--- config.mk ---
export PLATFORM = ihp-sg13g2
export DESIGN_NAME = led_data_sel
export DESIGN_NICKNAME = d
export VERILOG_FILES = /design/src/rtl/led_data_sel.sv
export SDC_FILE = /design/constraint.sdc
export NUM_CORES = 1
export LEC_CHECK = 0
export BUFFER_PORTS_ARGS = -buffer_cell sg13g2_buf_2
export CORE_UTILIZATION = 35
export CTS_BUF_LIST = sg13g2_buf_8
export CTS_CLUSTER_SIZE = 6
export DETAILED_ROUTE_END_ITERATION = 7
export MAX_ROUTING_LAYER = Metal4
export PLACE_DENSITY = 0.6
export SLEW_MARGIN = 10
export SYNTH_ARGS = -nofsm -noshare
export SYNTH_HDL_FRONTEND = slang
export SYNTH_SLANG_ARGS = --single-unit
--- constraint.sdc ---
create_clock -name clk -period 4.9 [get_ports clk]
set_input_delay 0.49 -clock clk [delete_from_list [all_inputs] [get_ports clk]]
set_output_delay 0.49 -clock clk [all_outputs]
set_load 0.02 [all_outputs]
--- src/rtl/led_data_sel.sv ---
// rtl/led_data_sel.sv - statistics counters, syscall latch, debounced mode select and Leddata mux
// Mode advances on each debounced button press; Leddata is the registered view of the selected source.
module led_data_sel #(
  parameter int DEBOUNCE_CYCLES = 1_000_000
) (
  input  logic        clk,
  input  logic        rst,
  input  logic        cyc_en,
  input  logic        halt,
  input  logic        is_jump,
  input  logic        is_branch,
  input  logic        branch_taken,
  input  logic        syscall_show,
  input  logic [31:0] a0_val,
  input  logic [31:0] pc,
  input  logic        btn_mode,
  output logic [31:0] Leddata,
  output logic [2:0]  mode
);

  localparam int DB_W = (DEBOUNCE_CYCLES > 2) ? $clog2(DEBOUNCE_CYCLES) : 1;
  localparam logic [DB_W-1:0] DB_LAST = DB_W'(DEBOUNCE_CYCLES - 1);

  typedef enum logic [2:0] {
    S_SYS = 3'd0,
    S_CYC = 3'd1,
    S_JMP = 3'd2,
    S_BR  = 3'd3,
    S_TKN = 3'd4,
    S_PC  = 3'd5
  } state_t;

  state_t            state;
  logic [31:0]       cyc_cnt;
  logic [31:0]       jmp_cnt;
  logic [31:0]       br_cnt;
  logic [31:0]       tkn_cnt;
  logic [31:0]       sys_reg;
  logic              btn_s1;
  logic              btn_s2;
  logic              deb_level;
  logic [DB_W-1:0]   deb_cnt;
  logic              cnt_en;
  logic              deb_flip;
  logic              deb_rise;

  always_comb begin
    cnt_en   = cyc_en & ~halt;
    deb_flip = (btn_s2 != deb_level) && (deb_cnt == DB_LAST);
    deb_rise = deb_flip & ~deb_level;
  end

  // Counters add 0 or 1 every cycle so the register is always rewritten from its current value.
  always_ff @(posedge clk or posedge rst) begin
    if (rst) begin
      cyc_cnt <= '0;
      jmp_cnt <= '0;
      br_cnt  <= '0;
      tkn_cnt <= '0;
    end else begin
      cyc_cnt <= cyc_cnt + 32'(cnt_en);
      jmp_cnt <= jmp_cnt + 32'(cnt_en & is_jump);
      br_cnt  <= br_cnt  + 32'(cnt_en & is_branch);
      tkn_cnt <= tkn_cnt + 32'(cnt_en & is_branch & branch_taken);
    end
  end

  // The display syscall must still be visible once the CPU has halted.
  always_ff @(posedge clk or posedge rst) begin
    if (rst) begin
      sys_reg <= '0;
    end else if (cyc_en && syscall_show) begin
      sys_reg <= a0_val;
    end
  end

  always_ff @(posedge clk or posedge rst) begin
    if (rst) begin
      btn_s1    <= 1'b0;
      btn_s2    <= 1'b0;
      deb_level <= 1'b0;
      deb_cnt   <= '0;
    end else begin
      btn_s1 <= btn_mode;
      btn_s2 <= btn_s1;
      if (btn_s2 == deb_level) begin
        deb_cnt <= '0;
      end else if (deb_flip) begin
        deb_cnt   <= '0;
        deb_level <= ~deb_level;
      end else begin
        deb_cnt <= deb_cnt + 1'b1;
      end
    end
  end

  always_ff @(posedge clk or posedge rst) begin
    if (rst) begin
      state <= S_SYS;
    end else begin
      case (state)
        S_SYS:   if (deb_rise) state <= S_CYC;
        S_CYC:   if (deb_rise) state <= S_JMP;
        S_JMP:   if (deb_rise) state <= S_BR;
        S_BR:    if (deb_rise) state <= S_TKN;
        S_TKN:   if (deb_rise) state <= S_PC;
        S_PC:    if (deb_rise) state <= S_SYS;
        default: state <= S_SYS;
      endcase
    end
  end

  always_ff @(posedge clk or posedge rst) begin
    if (rst) begin
      Leddata <= '0;
    end else begin
      case (state)
        S_SYS:   Leddata <= sys_reg;
        S_CYC:   Leddata <= cyc_cnt;
        S_JMP:   Leddata <= jmp_cnt;
        S_BR:    Leddata <= br_cnt;
        S_TKN:   Leddata <= tkn_cnt;
        S_PC:    Leddata <= pc;
        default: Leddata <= '0;
      endcase
    end
  end

  assign mode = state;

endmodule
# Yosys cells after proc, flatten, opt, wreduce, memory -nomap -nowiden
# Index checks and enable logic that the tools add are counted.
# Widths: inputs -> output; s select.
op_classes:
  n_bitwise: 8
  n_mux: 10
  n_addsub: 5
  reduce_logical: 5
  eq_ne: 14
op_table:
  columns: ["op", "count"]
  rows:
  - ["$pmux 32 s6", 1]
  - ["$add 32x1->32", 3]
  - ["$mux 20", 2]
  - ["$add 32x32->32", 1]
  - ["$add 20x1->20 const B", 1]
  - ["$eq 20x20->1 const B", 1]
  - ["$mux 3", 6]
  - ["$pmux 3 s6", 1]
  - ["$ne 2x2->1 const B", 6]
  - ["$eq 3x2->1 const B", 2]
  - ["$eq 3x3->1 const B", 2]
  - ["$reduce_and 6->1", 1]
  - ["$and 1x1->1", 5]
  - ["$eq 3x1->1 const B", 1]
  - ["$logic_not 3->1", 1]
  - ["$not 1->1", 3]
  - ["$logic_and 1x1->1", 2]
  - ["$reduce_and 2->1", 1]
  - ["$eq 1x1->1", 1]
  - ["$ne 1x1->1", 1]
totals:
  input_bits: 73
  reg_bits: 218

# Depth between registers and ports, before layout
# Gate-level depths: netlist of run 1.
logic_depth:
  depth_word: 5
  depth_mapped: 7
  depth_no_buf: 4

# Worst setup path before layout of run 1
# OpenSTA, ideal clock, no wires.
synth_path:
  path_type: "input port to flip-flop"
  from: "input port halt"
  to: "register tkn_cnt[17]"
  path_buffers: 2
  required_ns: 4.776
  arrival_time_ns: 1.311
  setup_slack_ns: 3.465
  path_stages: 6
  path_cell_list: "nand2b_2 or4_1 buf_2 buf_4 nor4_1 xor2_1"
synth_via:
  elab_chain_len: 5
synth_lines:
  columns: ["element", "line_no", "text"]
  rows:
  - ["from (decl)", "9", "input logic halt,"]
  - ["$not 1->1", "48", "cnt_en = cyc_en & ~halt;"]
  - ["$and 1x1->1", "48", null]
  - ["$and 1x1->1 (2 in a row)", "64", "tkn_cnt <= tkn_cnt + 32'(cnt_en & is_branch & branch_taken);"]
  - ["$add 32x1->32", "64", null]
  - ["to (signal assigned)", "64", null]
  - ["to (decl)", "37", "logic [31:0] tkn_cnt;"]
# Every way passes these cells.
# A chain may end at the register's enable or synchronous reset.

# Worst setup path in the final report of run 1
layout_path:
  from: "input port is_branch"
  to: "register br_cnt[12]"
layout_via:
  elab_chain_len: 2
layout_lines:
  columns: ["element", "line_no", "text"]
  rows:
  - ["from (decl)", "11", "input logic is_branch,"]
  - ["$and 1x1->1", "63", "br_cnt <= br_cnt + 32'(cnt_en & is_branch);"]
  - ["$add 32x32->32", "63", null]
  - ["to (signal assigned)", "63", null]
  - ["to (decl)", "36", "logic [31:0] br_cnt;"]
# Every way passes these cells.

==> run_results.csv, run 1 <==
group,metric,value,unit
clock_network,cts_tree,"done",
routing,wl_metal4,1280,um
clock_network,insertion_delay,280,ps
synthesis,seq_area_frac_synth,56.7,%
finish,layout-drive-gt1-share,15.7,%
timing,period_share,37.6,%
worst_setup_path,reg2reg_from,"mode[2]$_DFFE_PP0P_",
grt,grtUsageTotal,9.72,%
die,die_x,267,um
synthesis,syn_inst,943,
hold_path,hold_class,"flop to flop",
timing,drv_fanout,0,
routing,drtIter0Drc,458,
timing,timing.hold.ws,194,ps
power_and_ir_drop,p_leak,2090,nW
timing,max_freq,543,MHz
timing,rsz0062_at_grt,"no",
clock_network,cts_sinks,218,
grt,grt_pass1_vias,7939,
finish,nets,1164,
clock_network,root_buffer,"buf_8",
clock_network,cts_hold_buffers,0,
synthesis,synthFlopType,"dfrbpq_1",
power_and_ir_drop,max-vdd-ir-drop,0.00323,V
outcome,outcome,"finished, final reports clean",
clock_network,htreeDepth,3,
placed_design,io_buffers,107,
timing,layout_setup_ws,3060,ps
placed_design,place_congestion,0.642,
routing,ant_nets,0,
finish,antenna_cells,0,
timing,fin_skew,7.95,ps
routing,drc,0,
finish,fillCellCount,3212,
hold_path,hold_end,"btn_s2$_DFF_PP0_",
placed_design,dp_slack,2820,ps
die,ios,108,
placed_design,dp_hpwl,30100,um
routing,firstDrtPassIters,4,
timing,min_period,1840,ps
worst_setup_path,rr_endpoint,"Leddata[23]$_DFF_PP0_",
die,die-area,71300,um^2
synthesis,syn_avg_cell_area,20.0,um^2
finish,area_growth,10.3,%
timing,relSlewSlack,77.8,%
routing,num_vias,7582,
synthesis,yosysUniqueCellTypes,32,
timing,finalSetupTns,0,ps
clock_network,path_clk_slew,30,ps
routing,route.metal3.wl,16900,um
worst_setup_path,cp.required,5050,ps
grt,grt-ovfl-total,0,
clock_network,clockBufferDepth,3,
hold_path,holdCritStartpoint,"btn_s1$_DFF_PP0_",
clock_network,post-cts-setup-buffer-count,0,
synthesis,synth_nets,1016,
timing,hold_violations,0,
die,core,52500,um^2
routing,drt-total-wl,38400,um
die,start_util,35.9,%
worst_setup_path,worstPathMaxFanout,8,
worst_setup_path,r2r_cells,7,
routing,viasPerCell,6.94,
worst_setup_path,path_class,"primary input to flop",
worst_setup_path,cp.arrival,2000,ps
synthesis,synth_area,18800,um^2
timing,setup_viol,0,
synthesis,ys_ff_latch,218,
grt,grt_max_degree,9,
die,num_rows,60,
worst_setup_path,start_kind,"primary input",
grt,grt_pass1_wl,58500,um
timing,worst_slew_pin_slew,558,ps
die,n_tap_cell,0,
power_and_ir_drop,p_per_area,199,nW/um^2
routing,wirelength_metal2,20200,um
synthesis,ys_warn_count,1,
die,die_h,267,um
timing,slew_violations,0,
clock_network,cts_made_buffers,46,
finish,fin_util,39.6,%
routing,drt-wirelength-per-cell,35.1,um
worst_setup_path,rrSetupSlack,3170,ps
worst_setup_path,end_kind,"flop",
clock_network,cts_resized,0,
flow_run,maxCapViolCount,0,
grt,grt_antenna_before_repair,0,
hold_path,hold_path_depth,0,
[metal layers]
layer | part of all wire (%) | track usage [%]
Metal5 | 0 | -
Metal4 | 3.3 | 0.162
Metal3 | 44 | 11.0
Metal2 | 53 | 17.6
[critical path, stage by stage]
cell and delay (ps):
buf_2 80, nand3b_1 430, nor4_2 440, buf_1 220, nand4_1 200, xnor2_1 130
[layout by cell type, fill, tap and decap left out, types with 11 or more instances in the layout]
cell	netlist	final
and4_1	18	18
xor2_1	56	56
nor2_1	24	24
mux2_1	36	36
xnor2_1	85	85
buf_8	1	49
nand2_1	50	50
nor4_1	28	28
nand4_1	41	41
a22oi_1	96	96
buf_2	29	107
inv_1	21	21
buf_1	44	78
nor4_2	11	11
and2_1	19	19
and3_1	14	14
nor3_1	23	23
nand3_1	75	75
dfrbpq_1	218	218
[stage by stage]
step	cells	cell area, um^2	total power [mW]
3_5_place_dp	1043	19600	2.93
5_1_grt	1093	20800	4.26
3_3_place_gp	1043	19600	2.93
6_report	1093	20800	4.13
2_1_floorplan	943	18800	2.84
4_1_cts	1093	20800	4.15
[cells in the mapped netlist, drive strengths merged, types with 14 or more instances]
cell	n	area (um^2)
dfrbpq	218	10700
a22oi	96	1040
buf	85	766
xnor2	85	1230
nand3	75	680
xor2	56	813
nand2	50	363
nand4	41	446
nor4	39	544
mux2	36	653
nor3	25	241
nor2	24	174
inv	21	114
and2	19	172
and4	18	261
and3	14	178
[where the power goes]
| part | internal, mW | switching [mW] |
|---|---|---|
| registers | 2.59 | 0.0904 |
| logic | 0.112 | 0.124 |
| clock network | 0.736 | 0.483 |
| total | 3.43 | 0.698 |
[final cells by class]
type | count | area [um^2] | area share (%)
Timing Repair Buffer | 185 | 1540 | 7.40
Inverter | 21 | 114 | 0.550
Clock inverter | 1 | 10.9 | 0.0524
Clock buffer | 49 | 1160 | 5.56
Sequential cell | 218 | 10700 | 51.4
Multi-Input combinational cell | 619 | 7270 | 35.0
[how the worst max path moves through the flow]
stage / start / endpoint / slack [ps] / cells past startpoint
floorplan: rst / Leddata[0]$_DFF_PP0_ / 510 / 1
global placement: halt / br_cnt[12]$_DFF_PP0_ / 2880 / 6
detailed placement: halt / br_cnt[12]$_DFF_PP0_ / 2820 / 6
CTS: halt / br_cnt[12]$_DFF_PP0_ / 3130 / 6
global route: is_branch / br_cnt[12]$_DFF_PP0_ / 3010 / 6
finish: is_branch / br_cnt[12]$_DFF_PP0_ / 3060 / 6
[cell families (layout without fill, tap and decap cells)]
| family | after synthesis | count (layout) | synth area share [%] |
|---|---|---|---|
| AO/OA/AOI/OAI | 112 | 112 | 6.42 |
| XOR/XNOR | 141 | 141 | 10.9 |
| buffers and inverters | 106 | 256 | 4.67 |
| flip-flops | 218 | 218 | 56.7 |
| multiplexers | 36 | 36 | 3.47 |
| AND/OR/NAND/NOR | 330 | 330 | 17.8 |
No activity file was read; power rests on OpenSTA's default activity.
==> inputs of run 2 (changes only) <==
--- a/config.mk
+++ b/config.mk
@@ -11,7 +11,7 @@
 export CTS_CLUSTER_SIZE = 6
 export DETAILED_ROUTE_END_ITERATION = 7
 export MAX_ROUTING_LAYER = Metal4
-export PLACE_DENSITY = 0.6
+export PLACE_DENSITY = 0.62
 export SLEW_MARGIN = 10
 export SYNTH_ARGS = -nofsm -noshare
 export SYNTH_HDL_FRONTEND = slang
==> constraint.sdc (replaced) <==
create_clock -name clk -period 1.5 [get_ports clk]
set_input_delay 0.15 -clock clk [delete_from_list [all_inputs] [get_ports clk]]
set_output_delay 0.15 -clock clk [all_outputs]
set_load 0.02 [all_outputs]
==> run 2 against run 1 <==
  * Register-to-register slack worse by 3000 ps
  * Non-clock buffer count increased by 50
  * Wire length rose by 3.2%
  * Worst setup slack worse by 2900 ps
==> run_results.csv, run 2 (same netlist as run 1, synthesis figures left out) <==
group,metric,value,unit
outcome,outcome,"finished, final reports clean",
die,start_util,35.9,%
timing,max_freq,733,MHz
routing,drtIter0Drc,518,
power_and_ir_drop,power.switching,2.29,mW
grt,grt-ovfl-total,0,
clock_network,cts_resized,0,
finish,antenna_cells,0,
timing,hold_violations,0,
power_and_ir_drop,p_leak,2070,nW
timing,slew_violations,0,
grt,grt_antenna_before_repair,0,
power_and_ir_drop,p_per_area,636,nW/um^2
power_and_ir_drop,internal_power,11.2,mW
placed_design,dp_hpwl,31000,um
timing,finalSetupTns,0,ps
grt,grtUsageTotal,10.1,%
grt,grt_pass1_vias,8237,
routing,drt-total-wl,39600,um
power_and_ir_drop,combPwrFrac,5.9,%
worst_setup_path,cp.arrival,1520,ps
placed_design,io_buffers,107,
power_and_ir_drop,max-vdd-ir-drop,0.00895,V
worst_setup_path,start_kind,"flop",
clock_network,cts_tree,"done",
finish,final_common_cell,"dfrbpq_1",
timing,period_share,90.9,%
die,die-area,71300,um^2
power_and_ir_drop,switching_share,16.9,%
routing,num_vias,7830,
worst_setup_path,worstPathMaxFanout,7,
clock_network,clockBufferDepth,3,
routing,firstDrtPassIters,5,
finish,nets,1214,
finish,layout-drive-gt1-share,17.8,%
power_and_ir_drop,pwr-share-clk,29.5,%
clock_network,insertion_delay,280,ps
routing,viasPerCell,6.85,
clock_network,root_buffer,"buf_8",
timing,setup_viol,0,
flow_run,maxCapViolCount,0,
finish,most-common-layout-cells,"dfrbpq_1 (218), buf_2 (132), a22oi_1 (96), buf_1 (96), xnor2_1 (85)",
grt,grt_pass1_wl,60300,um
clock_network,cts_made_buffers,46,
worst_setup_path,end_kind,"flop",
timing,rsz0062_at_grt,"no",
worst_setup_path,cp.required,1650,ps
routing,ant_nets,0,
worst_setup_path,path_class,"flop to flop",
hold_path,hold_class,"primary input to flop",
worst_setup_path,worst_path_max_delay_cell,"or4_1",
clock_network,path_clk_slew,30,ps
timing,relSlewSlack,85.7,%
worst_setup_path,max_stage_delay,340,ps
grt,grt_max_degree,9,
routing,drt-wirelength-per-cell,34.6,um
clock_network,htreeDepth,3,
timing,layout_setup_ws,136,ps
die,n_tap_cell,0,
placed_design,dp_slack,138,ps
die,die_h,267,um
routing,drc,0,
worst_setup_path,r2r_cells,6,
power_and_ir_drop,pwr-share-seq,64.6,%
timing,fin_skew,7.70,ps
worst_setup_path,cp_cell_sequence,"nand2_1, or4_1, buf_4, buf_2, nor4_2, xor2_1",
placed_design,place_congestion,0.674,
timing,drv_fanout,0,
timing,min_period,1360,ps
finish,area_growth,12.9,%
die,core,52500,um^2
die,ios,108,
die,die_x,267,um
clock_network,cts_sinks,218,
die,num_rows,60,
hold_path,hold_path_depth,2,
timing,worst_slew_pin_slew,358,ps
-- run 2: final timing paths --
check | from | end | slack [ps]
worst max-delay path | tkn_cnt[3]$_DFF_PP0_ | tkn_cnt[27]$_DFF_PP0_ | 140
worst min register to register | btn_s1$_DFF_PP0_ | btn_s2$_DFF_PP0_ | 190
max in group asynchronous | rst | cyc_cnt[2]$_DFF_PP0_ | 730
worst max register to register | tkn_cnt[3]$_DFF_PP0_ | tkn_cnt[27]$_DFF_PP0_ | 140
worst min-delay path | a0_val[0] | sys_reg[0]$_DFFE_PP0P_ | 60
min in group asynchronous | rst | sys_reg[3]$_DFFE_PP0P_ | 280
-- run 2: per-stage QoR --
step	power, mW	cell area [um^2]	utilization [%]	instances	hold WS [ps]
after floorplan	9.20	18800	-	943	182
after global placement	9.61	20100	38.2	1089	186
after detailed placement	9.62	20100	38.3	1092	184
after CTS	13.6	21300	40.5	1143	37.0
after global routing	13.9	21300	40.5	1143	29.8
final	13.5	21300	40.5	1143	59.7
-- run 2: final cells by class --
class | instances | area, um^2
Clock buffer | 49 | 1160
Clock inverter | 1 | 10.9
Multi-Input combinational cell | 619 | 7270
Inverter | 21 | 120
Timing Repair Buffer | 235 | 2020
Fill cell | 3157 | 31200
Sequential cell | 218 | 10700
-- run 2: power groups by stage --
stage | Clock (mW) | Sequential [mW] | Combinational (mW)
2_1_floorplan | 0 | 8.77 | 0.426
3_3_place_gp | 0 | 8.80 | 0.804
3_5_place_dp | 0 | 8.81 | 0.813
4_1_cts | 4.03 | 8.74 | 0.814
5_1_grt | 4.26 | 8.79 | 0.883
6_report | 3.99 | 8.74 | 0.799
-- run 2: routing by layer --
layer   vias to the layer above  wire [um]  GRT usage [%]
Metal1                     3966          -              -
Metal2                     3673      20800           18.2
Metal3                      191      17500           11.5
Metal4                        0       1260          0.132
Metal5                        -          0              -
-- run 2: worst max-delay path, delay by kind of cell (launching register included) --
| kind | cells | cell delay (ps) |
|---|---|---|
| flops | 1 | 230 |
| simple gates | 3 | 630 |
| xor+xnor | 1 | 130 |
| buf+inv | 2 | 240 |
-- run 2: what timing repair did --
action                                 4_1_cts  5_1_grt
hold buffers                                 1        0
endpoints found under the hold margin        1        0
setup buffers                                0        0
==> inputs of run 3 (changes only) <==
==> constraint.sdc (replaced) <==
create_clock -name clk -period 1.5 [get_ports clk]
set_input_delay 0.075 -clock clk [delete_from_list [all_inputs] [get_ports clk]]
set_output_delay 0.075 -clock clk [all_outputs]
set_load 0.02 [all_outputs]
==> run 3 against run 2 <==
  * Flip-flop and latch count is the same
  * Worst hold slack lost 44 ps
  * Cell count up 3.3%
  * Via count increased by 2.3%
  * Wire length grew 1.3%
  * Worst setup slack improved by 6.5 ps
  * Sequential power about the same
  * Global-route usage rose by 0.11 points
  * Maximum frequency rose by 0.48%
  * Register-to-register slack hardly changed
==> run_results.csv, run 3 (same netlist as run 1, synthesis figures left out) <==
group,metric,value,unit
outcome,outcome,"finished, final reports clean",
power_and_ir_drop,switching_share,16.8,%
timing,setup_viol,0,
worst_setup_path,path_class,"flop to flop",
placed_design,dp_slack,148,ps
timing,min_period,1360,ps
timing,hold_violations,0,
power_and_ir_drop,power.switching,2.28,mW
routing,ant_nets,0,
routing,route.metal3.wl,17600,um
routing,firstDrtPassIters,4,
clock_network,cts_sinks,218,
routing,viasPerCell,6.78,
timing,worst_slew_pin_slew,344,ps
hold_path,hold_class,"primary input to flop",
routing,drc,0,
placed_design,io_buffers,107,
die,core,52500,um^2
clock_network,root_buffer,"buf_8",
routing,wirelength_metal2,21200,um
timing,rsz0062_at_grt,"no",
timing,period_share,90.5,%
die,die_h,267,um
power_and_ir_drop,pwr-share-clk,29.2,%
die,start_util,35.9,%
worst_setup_path,worstPathMaxFanout,8,
die,num_rows,60,
timing,fin_skew,7.30,ps
die,die_x,267,um
power_and_ir_drop,max-vdd-ir-drop,0.0369,V
timing,slew_violations,0,
clock_network,cts_made_buffers,46,
grt,grt_max_degree,9,
worst_setup_path,cp.required,1630,ps
finish,final_common_cell,"dfrbpq_1",
finish,nets,1251,
power_and_ir_drop,combPwrFrac,6.3,%
grt,grt_pass1_vias,8394,
timing,drv_fanout,0,
clock_network,path_clk_slew,30,ps
routing,drt-wirelength-per-cell,34.0,um
finish,area_growth,16.4,%
routing,wl_metal4,1380,um
die,ios,108,
timing,max_freq,737,MHz
clock_network,insertion_delay,280,ps
worst_setup_path,end_kind,"flop",
clock_network,htreeDepth,3,
power_and_ir_drop,pwr-share-seq,64.4,%
power_and_ir_drop,p_per_area,619,nW/um^2
flow_run,maxCapViolCount,0,
finish,fillCellCount,3135,
worst_setup_path,start_kind,"flop",
grt,grt_pass1_wl,61000,um
power_and_ir_drop,p_leak,2040,nW
placed_design,dp_hpwl,31500,um
power_and_ir_drop,internal_power,11.3,mW
finish,layout-drive-gt1-share,17.0,%
worst_setup_path,cp.arrival,1490,ps
placed_design,place_congestion,0.682,
die,die-area,71300,um^2
grt,grt_antenna_before_repair,0,
finish,most-common-layout-cells,"dfrbpq_1 (218), buf_2 (124), buf_1 (98), a22oi_1 (96), xnor2_1 (85)",
routing,num_vias,8007,
routing,drtIter0Drc,482,
clock_network,cts_tree,"done",
die,n_tap_cell,0,
clock_network,clockBufferDepth,3,
finish,antenna_cells,0,
grt,grtUsageTotal,10.2,%
timing,relSlewSlack,86.3,%
routing,drt-total-wl,40100,um
timing,finalSetupTns,0,ps
timing,layout_setup_ws,143,ps
grt,grt-ovfl-total,0,
-- run 3: final cells by class --
cell class | count | area [um^2] | share of cell area, %
inverter | 21 | 120 | 0.546
clock buffer | 49 | 1160 | 5.27
clock inverter | 2 | 14.5 | 0.0662
timing repair buffer | 272 | 2670 | 12.2
multi-input combinational | 619 | 7270 | 33.2
sequential | 218 | 10700 | 48.7
-- run 3: critical path: stages, from the launching register on --
cell and delay, ps:
dfrbpq_1 260, nor2b_1 190, and2_1 280, buf_2 210, buf_1 110, a22oi_1 60, nand3_1 100
-- run 3: power by group through the flow --
stage	combinational, mW	sequential [mW]	clock, mW
2_1_floorplan	0.426	8.77	0
3_3_place_gp	0.799	8.80	0
4_1_cts	0.873	8.74	4.02
3_5_place_dp	0.802	8.81	0
5_1_grt	0.947	8.79	4.26
6_report	0.860	8.74	3.97
-- run 3: what timing repair did --
action	CTS	global route
setup endpoints to repair	0	1
resized for setup	0	1
setup buffers	0	0
hold buffers	40	1
endpoints found under the hold margin	39	1
-- run 3: final timing paths --
check                                     from  cells after the start                     to  slack, ps
max reg2reg                mode[2]$_DFFE_PP0P_                      6  Leddata[13]$_DFF_PP0_        140
min in group asynchronous                  rst                      2   jmp_cnt[0]$_DFF_PP0_         40
min                                    is_jump                      3   jmp_cnt[0]$_DFF_PP0_         20
max in group asynchronous                  rst                      5   Leddata[7]$_DFF_PP0_        850
min reg2reg                   btn_s1$_DFF_PP0_                      0       btn_s2$_DFF_PP0_        190
max                        mode[2]$_DFFE_PP0P_                      6  Leddata[13]$_DFF_PP0_        140
-- run 3: layer usage --
| layer | vias up | part of all wire [%] | GRT usage (%) |
|---|---|---|---|
| Metal5 | - | 0 | - |
| Metal4 | 0 | 3.4 | 0.228 |
| Metal3 | 198 | 44 | 11.5 |
| Metal2 | 3756 | 53 | 18.3 |
| Metal1 | 4053 | - | - |
-- run 3: through the flow --
| stage | util [%] | hold slack, ps | power, mW | cell area [um^2] | cells |
|---|---|---|---|---|---|
| 3_5_place_dp | 38.3 | 173 | 9.61 | 20100 | 1089 |
| 4_1_cts | 41.7 | 4.92 | 13.6 | 21900 | 1180 |
| 5_1_grt | 41.8 | 1.78 | 14.0 | 21900 | 1181 |
| 2_1_floorplan | - | 107 | 9.20 | 18800 | 943 |
| 6_report | 41.8 | 16.0 | 13.6 | 21900 | 1181 |
| 3_3_place_gp | 38.3 | 171 | 9.59 | 20100 | 1089 |
